===== src/rtl/buffer_fifo.sv =====
// Show-ahead FIFO with ready/valid on both sides, fill count, almost-full,
// synchronous flush and a sticky overflow-attempt flag.
module buffer_fifo #(
  parameter int WIDTH     = 8,
  parameter int DEPTH     = 4,
  parameter int AFULL_LVL = 3
) (
  input  logic                           Clock,
  input  logic                           nReset,
  input  logic                           Flush,
  input  logic [WIDTH-1:0]               In_Data,
  input  logic                           In_Valid,
  output logic                           In_Ready,
  output logic [WIDTH-1:0]               Out_Data,
  output logic                           Out_Valid,
  input  logic                           Out_Ready,
  output logic [$clog2(DEPTH+1)-1:0]     Count,
  output logic                           Almost_Full,
  output logic                           Overflow
);

  localparam int AW = (DEPTH > 1) ? $clog2(DEPTH) : 1;
  localparam int CW = $clog2(DEPTH+1);
  localparam logic [CW-1:0] FULL_CNT  = CW'(DEPTH);
  localparam logic [CW-1:0] AFULL_CNT = CW'(AFULL_LVL);

  logic [WIDTH-1:0] mem [DEPTH];
  logic [AW-1:0]    wr_ptr, rd_ptr;
  logic [CW-1:0]    cnt;
  logic             ovf;
  logic             push, pop;

  // Status flags come only from the registered count, so no ready/valid
  // path runs combinationally through the buffer.
  assign In_Ready    = (cnt != FULL_CNT);
  assign Out_Valid   = (cnt != '0);
  assign Almost_Full = (cnt >= AFULL_CNT);
  assign Count       = cnt;
  assign Overflow    = ovf;
  assign Out_Data    = mem[rd_ptr];

  assign push = In_Valid  & In_Ready  & ~Flush;
  assign pop  = Out_Valid & Out_Ready & ~Flush;

  always_ff @(posedge Clock) begin
    if (push) mem[wr_ptr] <= In_Data;
  end

  // DEPTH is a power of two, so pointers wrap by natural overflow.
  always_ff @(posedge Clock or negedge nReset) begin
    if (!nReset) begin
      wr_ptr <= '0;
      rd_ptr <= '0;
      cnt    <= '0;
      ovf    <= 1'b0;
    end else if (Flush) begin
      wr_ptr <= '0;
      rd_ptr <= '0;
      cnt    <= '0;
      ovf    <= 1'b0;
    end else begin
      if (push) wr_ptr <= wr_ptr + AW'(1);
      if (pop)  rd_ptr <= rd_ptr + AW'(1);
      case ({push, pop})
        2'b10:   cnt <= cnt + CW'(1);
        2'b01:   cnt <= cnt - CW'(1);
        default: cnt <= cnt;
      endcase
      if (In_Valid && !In_Ready) ovf <= 1'b1;
    end
  end

endmodule


===== config.mk =====
export PLATFORM = asap7
export DESIGN_NAME = buffer_fifo
export DESIGN_NICKNAME = d
export VERILOG_FILES = /design/src/rtl/buffer_fifo.sv
export SDC_FILE = /design/constraint.sdc
export NUM_CORES = 1
export LEC_CHECK = 0
export BUFFER_PORTS_ARGS = -buffer_cell BUFx4_ASAP7_75t_R
export CAP_MARGIN = 30
export CORE_ASPECT_RATIO = 1.75
export CORE_MARGIN = 2.5
export CORE_UTILIZATION = 25
export CORNER = TC
export CTS_CLUSTER_DIAMETER = 15
export DETAILED_ROUTE_END_ITERATION = 16
export GPL_ROUTABILITY_DRIVEN = 0
export PLACE_DENSITY = 0.45
export SETUP_SLACK_MARGIN = 5.0
export SLEW_MARGIN = 10
export SYNTH_ARGS = -nofsm -noshare
export SYNTH_HDL_FRONTEND = slang
export SYNTH_SLANG_ARGS = --single-unit

===== constraint.sdc =====
# times in ps, capacitances in fF
create_clock -name Clock -period 312 [get_ports Clock]
set_input_delay 31.2 -clock Clock [delete_from_list [all_inputs] [get_ports Clock]]
set_output_delay 31.2 -clock Clock [all_outputs]
set_load 5 [all_outputs]

# ---- Word-level counts from Yosys, hierarchy flattened
# Memory sizes are Yosys's and may differ from the RTL's.
# Index checks and enable logic that the tools add are counted.
dict set report op_classes {
  n_reduce_logical 7
  order_cmp 1
  bitwise 5
  eq_ne 3
  add_sub_neg 4
  muxes 10
}
# cell count
set op_table {}
lappend op_table {{$mux W2} 4}
lappend op_table {{$pmux W3 S2} 1}
lappend op_table {{$reduce_bool A2 Y1} 3}
lappend op_table {{$reduce_bool A3 Y1} 2}
lappend op_table {{$add A2 B1 Y2 const B} 2}
lappend op_table {{$and A1 B1 Y1} 4}
lappend op_table {{$mux W1} 4}
lappend op_table {{$add A3 B1 Y3 const B} 1}
lappend op_table {{$ge A3 B2 Y1 const B} 1}
lappend op_table {{$mux W3} 1}
lappend op_table {{$ne A3 B3 Y1 const B} 1}
lappend op_table {{$sub A3 B1 Y3 const B} 1}
lappend op_table {{$eq A2 B1 Y1 const B} 1}
lappend op_table {{$eq A2 B2 Y1 const B} 1}
lappend op_table {{$logic_and A1 B1 Y1} 1}
lappend op_table {{$logic_not A1 Y1} 1}
lappend op_table {{$not A1 Y1} 1}
dict set report totals {
  word_cells 35
  ramBits 32
  out_inout_bits 15
  regBits 8
  memories 1
}
# memory words width read_ports rd_ports_with_merged_regs wr line_no
set mem_list {}
lappend mem_list {mem 4 8 1 0 1 27} ;# logic [WIDTH-1:0] mem [DEPTH];

# ---- Longest topological paths before layout
# Gate-level depths: netlist of run 1.
dict set report logic_depth {
  depth_word 6
  ltp_mapped 7
}

# ---- Least setup slack after synthesis of run 1
# No wires, ideal clock.
dict set report synth_timing {
  kind {flip-flop to output port}
  from {reg rd_ptr[1]}
  to {out Out_Data[1]}
  stages_incl_launch_ff 6
  t_arrival_ps 202.2
  n_path_buf 2
  setup_slack_ps 78.6
  cell_sequence {DFFASRHQNx1 -> BUFx2 -> BUFx2 -> NAND2x1 -> OA211x2 -> AO21x1}
}
dict set report synth_between {
  elab_chain_len 1
}
# element line_no
set synth_rtl {}
lappend synth_rtl {{from (decl)} 28} ;# logic [AW-1:0] wr_ptr, rd_ptr;
lappend synth_rtl {{from (signal assigned)} 63} ;# if (pop) rd_ptr <= rd_ptr + AW'(1);
lappend synth_rtl {{$mem_v2 Z4 W8} n/a}
lappend synth_rtl {{to (decl)} 14} ;# output logic [WIDTH-1:0] Out_Data,
# Every way passes these cells.

# ---- Worst setup path after layout of run 1
# Same ends and word-level chain as after synthesis.

==> Implementation_results.wiki, run 1 <==
{| class="wikitable"
! Metric !! Value
|-
| Cells after Synth || 225
|-
| Register bit total from synthesis || 40
|-
| Post-route setup TNS || 0 ps
|-
| Worst Hold Endpoint || mem[2][7]$_DFFE_PP_
|-
| Later-pin clock latency in the skew report || 56 ps
|-
| Period utilization || 95.86%
|-
| Clk pwr share || 20.8%
|-
| Worst reg2reg path endpoint || mem[0][0]$_DFFE_PP_
|-
| Hold path startpoint || In_Data[7]
|-
| Number of nets at the end of the flow || 277
|-
| Type of destination of the critical path || output pin
|-
| Sequential area share after synthesis || 41.71%
|-
| Syn Std Cell Area || 29.64 um2
|-
| Highest Clock Rate || 3343 MHz
|-
| Crit path DAT || 268 ps
|-
| Vias after detailed routing || 2060
|-
| Detail Route Antenna Nets || 0
|-
| Wire length on M4 || 61 um
|-
| WHS Path Cells || 2
|-
| Layout overhead on the synthesized area || 20.86%
|-
| Element type at the critical path start || register
|-
| Yosys warns || 1
|-
| Root Buffer Master || BUFx4_ASAP7_75t_R
|-
| Maximum number of pins on one net before global-route repair || 33
|-
| Final Critical Period || 299.1 ps
|-
| Core Util, Final || 31.29%
|-
| CTS tree || built
|-
| Inserted Clock Buffers || 5
|-
| Count of input and output buffers || 27
|-
| Max Transition Viols Final || 0
|-
| Clock tree sinks || 40
|-
| Worst reg2reg setup slack || 68 ps
|-
| Leftover overflow at the end of global routing || 0
|-
| Commonest non-fill, non-tap cell in the layout || AO21x1_ASAP7_75t_R
|-
| Path category of the worst min-delay check || primary input to register
|-
| Clock-pin slew on the worst setup and hold paths || 25 ps
|-
| First-iteration detailed-routing DRC count || 53
|-
| Combinational Power Share || 32.6%
|-
| Syn_area_per_cell || 0.1317 um2
|-
| Commonest cells after routing, fill and taps aside || AO21x1_ASAP7_75t_R (38), BUFx4_ASAP7_75t_R (32), DFFHQNx1_ASAP7_75t_R (32), INVx1_ASAP7_75t_R (26), AND3x1_ASAP7_75t_R (22)
|-
| Count of unique library cells instantiated by Yosys || 25
|-
| Setup violators final || 0
|-
| Sw frac || 31.62%
|-
| Power share of the sequential group || 46.7%
|-
| Number of max-cap violations || 0
|-
| Hold Violations, Final || 0
|-
| Number of detailed-routing iterations run before antenna repair || 4
|-
| Reg2Reg Depth || 4
|-
| Routed via count divided by cell count || 5.583
|-
| Row Count || 52
|-
| Total wire length || 677 um
|-
| Slew at the pin closest to its max-slew limit || 87.70 ps
|-
| Routed length per instance || 1.835 um
|-
| Routed length on M3 || 339 um
|-
| Clock Skews || 2.648 ps
|-
| Antenna Cells || 0
|-
| Number of buffers on the longest clock path || 2
|-
| Crit Path Category || register to output pin
|-
| Vias in the first global route || 1881
|-
| Area of the core region || 114.5 um2
|-
| Largest fanout on the critical path || 32
|-
| Worst slew margin relative to its limit || 72.60%
|-
| I/O Pins || 28
|-
| DRC violations left || 0
|-
| Switching power summed over all nets || 0.0001497 W
|-
| Setup repair after global routing missed its margin || yes
|-
| LEAKAGE || 29.59 nW
|-
| HPWL after detailed placement || 492.9 um
|-
| Topmost layer with routed signal wires || M5
|-
| Worst IR drop on VDD || 0.002318 V
|-
| Global routing usage summed across all routing layers || 3.215%
|-
| Wire length the detailed router placed on M2 || 251 um
|-
| First-pass GRT wire length || 1045 um
|-
| Initial Util || 25.89%
|-
| Share of cells above drive strength 1 || 33.96%
|-
| Chip Height || 19.40 um
|-
| Power Dens Cells || 13210 nW/um2
|-
| Overall die area || 256.7 um2
|-
| Startpoint of the worst register-to-register path || Count[2]$_DFFE_PN0P_
|-
| Die width || 13.23 um
|-
| Status || complete, no violations
|-
| Required time reported for the critical path endpoint || 281 ps
|-
| CTS H-tree depth || 2
|-
| Internal power || 0.0003236 W
|}
[flip-flops by register name, summed over array words and instances, names as in the netlist]
signal and cells:
Count 3, Overflow 1, rd_ptr 2, wr_ptr 2
mem 32
[final cells by class]
type,count,area (um2)
tap,104,3.033
clock buffer,7,0.7873
fill,551,78.66
inverter,27,1.196
multi-input combinational,145,14.26
sequential,40,12.36
tie,8,0.3499
timing repair buffer,37,3.762
clock inverter,1,0.07290
[worst max-delay path, cell delays in order, from the launching register on]
cell and delay [ps]:
DFFASRHQNx1_ASAP7_75t_R 66, BUFx10_ASAP7_75t_R 36, NAND2x1_ASAP7_75t_R 13, OA211x2_ASAP7_75t_R 35, AO21x1_ASAP7_75t_R 23, BUFx4_ASAP7_75t_R 31
[power by group through the flow]
stage	logic [W]	clock network, W	registers, W
2_1_floorplan	0.000124	0	0.000225
3_3_place_gp	0.000155	0	0.000227
3_5_place_dp	0.000155	0	0.000227
4_1_cts	0.000156	0.000101	0.000221
5_1_grt	0.000163	0.000105	0.000223
6_report	0.000154	0.0000984	0.000221
[timing repair]
action	CTS	global route
setup endpoints to repair	0	8
setup buffers	0	1
endpoints found under the hold margin	9	0
hold buffers	3	0
resized for setup	0	2
[routing by layer]
layer | vias to the layer above | GRT usage, %
M6 | 0 | 0
M3 | 86 | 6.454
M7 | - | 0
M1 | 827 | -
M5 | 0 | 1.202
M4 | 19 | 1.646
M2 | 1128 | 6.340
[logic make-up after synthesis]
group                  Yosys count  share of synthesized area (%)
AO/OA/AOI/OAI                   84                          28.43
AND/OR/NAND/NOR                 57                          17.51
flip-flops                      40                          41.71
buffers and inverters           39                          10.03
XOR/XNOR                         4                          2.164
other                            1                         0.1476
[through the flow]
stage	cell area, um2	hold WS, ps	setup WS, ps	std cells	power [W]
2_1_floorplan	29.95	10.04	78.57	232	0.0003483
3_3_place_gp	34.60	33.85	70.53	357	0.0003817
3_5_place_dp	34.60	33.76	67.49	357	0.0003823
4_1_cts	35.68	1.283	5.435	368	0.0004783
5_1_grt	35.82	0.1434	4.243	369	0.0004913
6_report	35.82	2.450	12.91	369	0.0004733
[cells in the mapped netlist]
cell	count	area, um2
OR3x1_ASAP7_75t_R	3	0.2624
NAND2x1_ASAP7_75t_R	8	0.6998
OA211x2_ASAP7_75t_R	10	1.166
AND3x1_ASAP7_75t_R	22	1.925
BUFx6f_ASAP7_75t_R	2	0.2916
AO21x2_ASAP7_75t_R	14	1.429
OA21x2_ASAP7_75t_R	4	0.4082
XOR2x2_ASAP7_75t_R	1	0.1604
NAND2x2_ASAP7_75t_R	3	0.4374
OR2x2_ASAP7_75t_R	1	0.08748
AND2x2_ASAP7_75t_R	8	0.6998
BUFx12f_ASAP7_75t_R	4	1.050
NOR2x1_ASAP7_75t_R	10	0.8748
DFFHQNx1_ASAP7_75t_R	32	9.331
XNOR2x2_ASAP7_75t_R	3	0.4811
AO21x1_ASAP7_75t_R	38	3.324
DFFASRHQNx1_ASAP7_75t_R	8	3.033
BUFx2_ASAP7_75t_R	6	0.4374
OR4x1_ASAP7_75t_R	1	0.1021
AND4x1_ASAP7_75t_R	1	0.1021
AOI21x1_ASAP7_75t_R	17	1.983
INVx2_ASAP7_75t_R	1	0.05832
OAI21x1_ASAP7_75t_R	1	0.1166
TIEHIx1_ASAP7_75t_R	1	0.04374
INVx1_ASAP7_75t_R	26	1.137
[how the worst max path moves through the flow]
stage / startpoint / end / cells past startpoint
global placement: Flush / mem[0][7]$_DFFE_PP_ / 6
finish: rd_ptr[1]$_DFFE_PN0P_ / Out_Data[1] / 5
detailed placement: Count[2]$_DFFE_PN0P_ / mem[0][7]$_DFFE_PP_ / 4
CTS: rd_ptr[1]$_DFFE_PN0P_ / Out_Data[2] / 5
global route: rd_ptr[1]$_DFFE_PN0P_ / Out_Data[1] / 5
floorplan: rd_ptr[1]$_DFFE_PN0P_ / Out_Data[1] / 5
Power figures use the tool's default switching activity.
==> inputs of run 2 (changes only) <==
--- a/config.mk
+++ b/config.mk
@@ -7,7 +7,6 @@
 export LEC_CHECK = 0
 export BUFFER_PORTS_ARGS = -buffer_cell BUFx4_ASAP7_75t_R
 export CAP_MARGIN = 30
-export CORE_ASPECT_RATIO = 1.75
 export CORE_MARGIN = 2.5
 export CORE_UTILIZATION = 25
 export CORNER = TC
==> run 2 against run 1 <==
Die area down 1.7%; utilization hardly changed; hold slack gained 1.7 ps; clock power fell by 5.1%; critical path type unchanged.
==> Implementation_results.wiki, run 2 (same netlist as run 1, synthesis figures left out) <==
{| class="wikitable"
! Metric !! Value
|-
| Area of the core region || 113.7 um2
|-
| Leftover overflow at the end of global routing || 0
|-
| Number of nets at the end of the flow || 282
|-
| Path category of the worst min-delay check || primary input to async pin
|-
| Antenna Cells || 0
|-
| Setup violators final || 0
|-
| Clock tree sinks || 40
|-
| Largest fanout on the critical path || 8
|-
| Fin area || 35.60 um2
|-
| Sw frac || 31.49%
|-
| Initial Util || 26.06%
|-
| Number of max-cap violations || 0
|-
| Maximum number of pins on one net before global-route repair || 34
|-
| Final Critical Period || 298.4 ps
|-
| Period utilization || 95.64%
|-
| Row Count || 39
|-
| Internal power || 0.0003216 W
|-
| Switching power summed over all nets || 0.0001478 W
|-
| Register ranked first by flip-flop count || mem
|-
| Routed via count divided by cell count || 5.920
|-
| Commonest cells after routing, fill and taps aside || AO21x1_ASAP7_75t_R (38), DFFHQNx1_ASAP7_75t_R (32), BUFx4_ASAP7_75t_R (31), INVx1_ASAP7_75t_R (26), AND3x1_ASAP7_75t_R (22)
|-
| CTS H-tree depth || 2
|-
| Largest stage delay on the critical path || 64 ps
|-
| LEAKAGE || 30.92 nW
|-
| Post-route setup TNS || 0 ps
|-
| Crit path DAT || 267 ps
|-
| Total wire length || 691 um
|-
| Worst IR drop on VDD || 0.004047 V
|-
| Number of inserted filler cells in the final layout || 551
|-
| DRC violations left || 0
|-
| First-pass GRT wire length || 1022 um
|-
| Hold Violations, Final || 0
|-
| Setup repair after global routing missed its margin || no
|-
| Vias in the first global route || 1911
|-
| Element type at the critical path start || register
|-
| Status || complete, no violations
|-
| Power Dens Cells || 13180 nW/um2
|-
| Number of buffers on the longest clock path || 2
|-
| Detail Route Antenna Nets || 0
|-
| Type of destination of the critical path || output pin
|-
| Slack of the critical path || 13.60 ps
|-
| Routed length per instance || 1.986 um
|-
| I/O Pins || 28
|-
| Tot Pwr || 0.0004694 W
|-
| First-iteration detailed-routing DRC count || 60
|-
| Worst path cell trace || BUFx3, BUFx4f, OA211x2, AO21x1, BUFx4
|-
| Combinational Power Share || 33.0%
|-
| Clk pwr share || 19.9%
|-
| Number of non-filler instances in the completed layout || 348
|-
| Required time reported for the critical path endpoint || 281 ps
|-
| Post-placement cell count || 331
|-
| Worst slew margin relative to its limit || 67.54%
|-
| Vias after detailed routing || 2060
|-
| Max Transition Viols Final || 0
|-
| Pre-CTS worst setup slack || 40.20 ps
|-
| Clock Skews || 3.859 ps
|-
| Number of detailed-routing iterations run before antenna repair || 3
|-
| Commonest non-fill, non-tap cell in the layout || AO21x1_ASAP7_75t_R
|-
| Chip Height || 15.89 um
|-
| Count of input and output buffers || 27
|-
| Root Buffer Master || BUFx4_ASAP7_75t_R
|-
| Die width || 15.89 um
|-
| Crit Path Category || register to output pin
|-
| Inserted Clock Buffers || 5
|-
| CTS tree || built
|-
| Layout overhead on the synthesized area || 20.12%
|-
| Slew at the pin closest to its max-slew limit || 103.9 ps
|-
| Global routing usage summed across all routing layers || 3.215%
|-
| Clock-pin slew on the worst setup and hold paths || 25 ps
|-
| Library cell contributing the largest single delay on the critical path || DFFASRHQNx1_ASAP7_75t_R
|-
| HPWL after detailed placement || 453.6 um
|-
| Later-pin clock latency in the skew report || 56 ps
|-
| Overall die area || 252.4 um2
|-
| Share of cells above drive strength 1 || 35.19%
|-
| Placement-stage cell area || 33.84 um2
|-
| Highest Clock Rate || 3351 MHz
|-
| Max reg flops || 32
|-
| Worst reg2reg setup slack || 35 ps
|-
| Power share of the sequential group || 47.1%
|}
-- run 2: layout make-up --
cell class,count,area [um2],share of cell area (%)
multi-input cells,145,14.26,40.05
flip-flops and latches,40,12.36,34.73
repair buffers,42,4.345,12.20
well taps,78,2.274,6.388
inverters,27,1.196,3.358
clock buffers,8,0.8165,2.293
tie cells,8,0.3499,0.9828
-- run 2: path summary, 6_finish.rpt --
check | from | depth (start not counted) | to
max | rd_ptr[1]$_DFFE_PN0P_ | 5 | Out_Data[2]
min | nReset | 3 | Overflow$_DFFE_PN0P_
max reg2reg | Count[0]$_DFFE_PN0P_ | 5 | mem[0][4]$_DFFE_PP_
min reg2reg | mem[0][2]$_DFFE_PP_ | 2 | mem[0][2]$_DFFE_PP_
max in group asynchronous | nReset | 3 | wr_ptr[0]$_DFFE_PN0P_
min in group Clock | In_Data[3] | 2 | mem[1][3]$_DFFE_PP_
-- run 2: metal layers --
metal | up-vias | track usage [%] | share of wire, % | wire length (um)
M1 | 837 | - | - | -
M2 | 1136 | 7.019 | 41 | 284
M3 | 70 | 6.253 | 47 | 328
M4 | 17 | 1.226 | 8.0 | 55
M5 | 0 | 1.152 | 3.3 | 23
M6 | 0 | 0 | 0 | 0
M7 | - | 0 | 0 | 0
-- run 2: power groups by stage --
stage          logic (W)  registers, W  clock network, W
2_1_floorplan   0.000124      0.000225                 0
3_3_place_gp    0.000154      0.000227                 0
3_5_place_dp    0.000154      0.000227                 0
4_1_cts         0.000155      0.000221         0.0000962
5_1_grt         0.000165      0.000223          0.000101
6_report        0.000155      0.000221         0.0000934
-- run 2: what timing repair did --
action / CTS / global route
setup buffers: 0 / 2
setup endpoints to repair: 0 / 6
hold buffers: 3 / 1
resized for setup: 0 / 9
endpoints found under the hold margin: 9 / 1
-- run 2: per-stage QoR --
step	utilization, %	hold WS (ps)
after global routing	31.31	1.017
after floorplan	-	10.04
final	31.31	4.101
after global placement	29.76	33.60
after detailed placement	29.76	33.85
after CTS	30.67	0.5389
-- run 2: critical path, delay by kind of cell, from the launching register on --
| kind | cells | cell delay [ps] |
|---|---|---|
| buf+inv | 3 | 86 |
| flops | 1 | 64 |
| compound gates | 2 | 59 |
==> inputs of run 3 (changes only) <==
--- a/config.mk
+++ b/config.mk
@@ -10,6 +10,7 @@
 export CORE_MARGIN = 2.5
 export CORE_UTILIZATION = 25
 export CORNER = TC
+export CTS_BUF_LIST = BUFx4_ASAP7_75t_R BUFx8_ASAP7_75t_R BUFx16f_ASAP7_75t_R
 export CTS_CLUSTER_DIAMETER = 15
 export DETAILED_ROUTE_END_ITERATION = 16
 export GPL_ROUTABILITY_DRIVEN = 0
==> run 3 against run 2 <==
Count of clock-buffer cells in the layout stayed put; maximum frequency is essentially flat; utilization is 0.13 points higher; cell area up 0.41%; worst setup slack got worse by 0.073 ps; register-to-register slack barely moved; combinational power hardly changed; clock skew shrank 0.12 ps; critical path depth is the same; cell count did not move; highest routed layer unchanged; sequential power about the same.
==> Implementation_results.wiki, run 3 (same netlist as run 1, synthesis figures left out) <==
{| class="wikitable"
! Metric !! Value
|-
| Area of the core region || 113.7 um2
|-
| Routed via count divided by cell count || 5.968
|-
| Power Dens Cells || 13460 nW/um2
|-
| Routed length per instance || 1.989 um
|-
| CTS tree || built
|-
| Hold Violations, Final || 0
|-
| Highest Clock Rate || 3350 MHz
|-
| I/O Pins || 28
|-
| Required time reported for the critical path endpoint || 281 ps
|-
| Launch point of the worst path || rd_ptr[1]$_DFFE_PN0P_
|-
| Chip Height || 15.89 um
|-
| Row Count || 39
|-
| CTS H-tree depth || 2
|-
| Initial Util || 26.06%
|-
| Clock tree sinks || 40
|-
| Overall die area || 252.4 um2
|-
| Period utilization || 95.67%
|-
| Clock Skews || 3.736 ps
|-
| Largest stage delay on the critical path || 64 ps
|-
| Status || complete, no violations
|-
| Vias in the first global route || 1909
|-
| Number of detailed-routing iterations run before antenna repair || 2
|-
| Largest fanout on the critical path || 8
|-
| HPWL after detailed placement || 453.6 um
|-
| Global routing usage summed across all routing layers || 3.204%
|-
| Path category of the worst min-delay check || primary input to async pin
|-
| Worst slew margin relative to its limit || 67.16%
|-
| Slack of the critical path || 13.52 ps
|-
| Worst path cell trace || BUFx3, BUFx4f, OA211x2, AO21x1, BUFx4
|-
| Number of non-filler instances in the completed layout || 348
|-
| Number of max-cap violations || 0
|-
| First-pass GRT wire length || 1019 um
|-
| Reg2Reg Depth || 5
|-
| Family with the most delay on the worst path || buffers and inverters
|-
| Number of buffers on the longest clock path || 2
|-
| Element type at the critical path start || register
|-
| First-iteration detailed-routing DRC count || 56
|-
| Max reg flops || 32
|-
| Library cell contributing the largest single delay on the critical path || DFFASRHQNx1_ASAP7_75t_R
|-
| Commonest non-fill, non-tap cell in the layout || AO21x1_ASAP7_75t_R
|-
| Crit path DAT || 267 ps
|-
| Max Transition Viols Final || 0
|-
| Vias after detailed routing || 2077
|-
| Antenna Cells || 0
|-
| Slew at the pin closest to its max-slew limit || 105.1 ps
|-
| Pre-CTS worst setup slack || 40.20 ps
|-
| Routed length on M3 || 328 um
|-
| Count of input and output buffers || 27
|-
| Commonest cells after routing, fill and taps aside || AO21x1_ASAP7_75t_R (38), BUFx4_ASAP7_75t_R (32), DFFHQNx1_ASAP7_75t_R (32), INVx1_ASAP7_75t_R (26), AND3x1_ASAP7_75t_R (22)
|-
| Layout overhead on the synthesized area || 20.61%
|-
| Wire length on M4 || 55 um
|-
| Post-placement cell count || 331
|-
| Setup violators final || 0
|-
| Final Critical Period || 298.5 ps
|-
| DRC violations left || 0
|-
| Type of destination of the critical path || output pin
|-
| Leftover overflow at the end of global routing || 0
|-
| Inserted Clock Buffers || 5
|-
| Post-route setup TNS || 0 ps
|-
| Startpoint of the worst register-to-register path || Count[0]$_DFFE_PN0P_
|-
| Logic depth of the worst path, buffers included || 5
|-
| Die width || 15.89 um
|-
| Share of cells above drive strength 1 || 35.19%
|-
| Clock-pin slew on the worst setup and hold paths || 25 ps
|-
| Critical path buffers and inverters || 3
|-
| Maximum number of pins on one net before global-route repair || 34
|-
| LEAKAGE || 31.17 nW
|-
| Root Buffer Master || BUFx4_ASAP7_75t_R
|-
| Setup repair after global routing missed its margin || no
|-
| Detail Route Antenna Nets || 0
|-
| Later-pin clock latency in the skew report || 56 ps
|-
| Wire length the detailed router placed on M2 || 283 um
|-
| Register ranked first by flip-flop count || mem
|-
| Crit Path Category || register to output pin
|-
| Total wire length || 692 um
|-
| Worst IR drop on VDD || 0.004198 V
|-
| Number of nets at the end of the flow || 282
|-
| Number of inserted filler cells in the final layout || 548
|}
[run 3: worst paths after layout]
check | endpoint | slack, ps
worst min register to register | mem[0][2]$_DFFE_PP_ | 66
max in group asynchronous | wr_ptr[0]$_DFFE_PN0P_ | 292
worst min-delay path | Overflow$_DFFE_PN0P_ | 4
min in group Clock | mem[1][7]$_DFFE_PP_ | 5
worst max-delay path | Out_Data[2] | 14
worst max register to register | mem[0][4]$_DFFE_PP_ | 35
[run 3: worst min-delay path: cells and delay by family]
| kind | cells | cell delay (ps) |
|---|---|---|
| buffers and inverters | 3 | 63 |
[run 3: per-layer routing]
layer	vias up	track usage (%)	part of all wire [%]
M4	17	1.226	7.9
M7	-	0	0
M1	837	-	-
M3	73	6.217	47
M6	0	0	0
M2	1150	7.005	41
M5	0	1.152	3.5
[run 3: timing repair]
item | 4_1_cts | 5_1_grt
hold buffers | 3 | 1
endpoints found under the hold margin | 9 | 1
setup buffers | 0 | 2
resized for setup | 0 | 9
endpoints found under the setup margin | 0 | 6
[run 3: cell type report]
cell class / count / area [um2] / share of cell area [%]
Tie cell: 8 / 0.3499 / 0.9788
Clock buffer: 8 / 0.9623 / 2.692
Timing Repair Buffer: 42 / 4.345 / 12.15
Multi-Input combinational cell: 145 / 14.26 / 39.89
Tap cell: 78 / 2.274 / 6.362
Sequential cell: 40 / 12.36 / 34.58
Inverter: 27 / 1.196 / 3.344
[run 3: through the flow]
step	power [W]	utilization [%]	hold WS, ps	instance area (um2)
final	0.0004813	31.44	4.264	35.75
after global routing	0.0005007	31.44	1.196	35.75
after CTS	0.0004841	30.79	0.6851	35.02
after detailed placement	0.0003813	29.76	33.85	33.84
after global placement	0.0003810	29.76	33.60	33.84
after floorplan	0.0003483	-	10.04	29.95
[run 3: power by group]
| part | switching (W) | leakage [nW] | total, W | internal, W |
|---|---|---|---|---|
| clock network | 0.0000492 | 1.19 | 0.000105 | 0.0000560 |
| logic | 0.0000743 | 21.5 | 0.000155 | 0.0000808 |
| registers | 0.0000240 | 8.46 | 0.000221 | 0.000197 |
| total | 0.000148 | 31.2 | 0.000481 | 0.000334 |
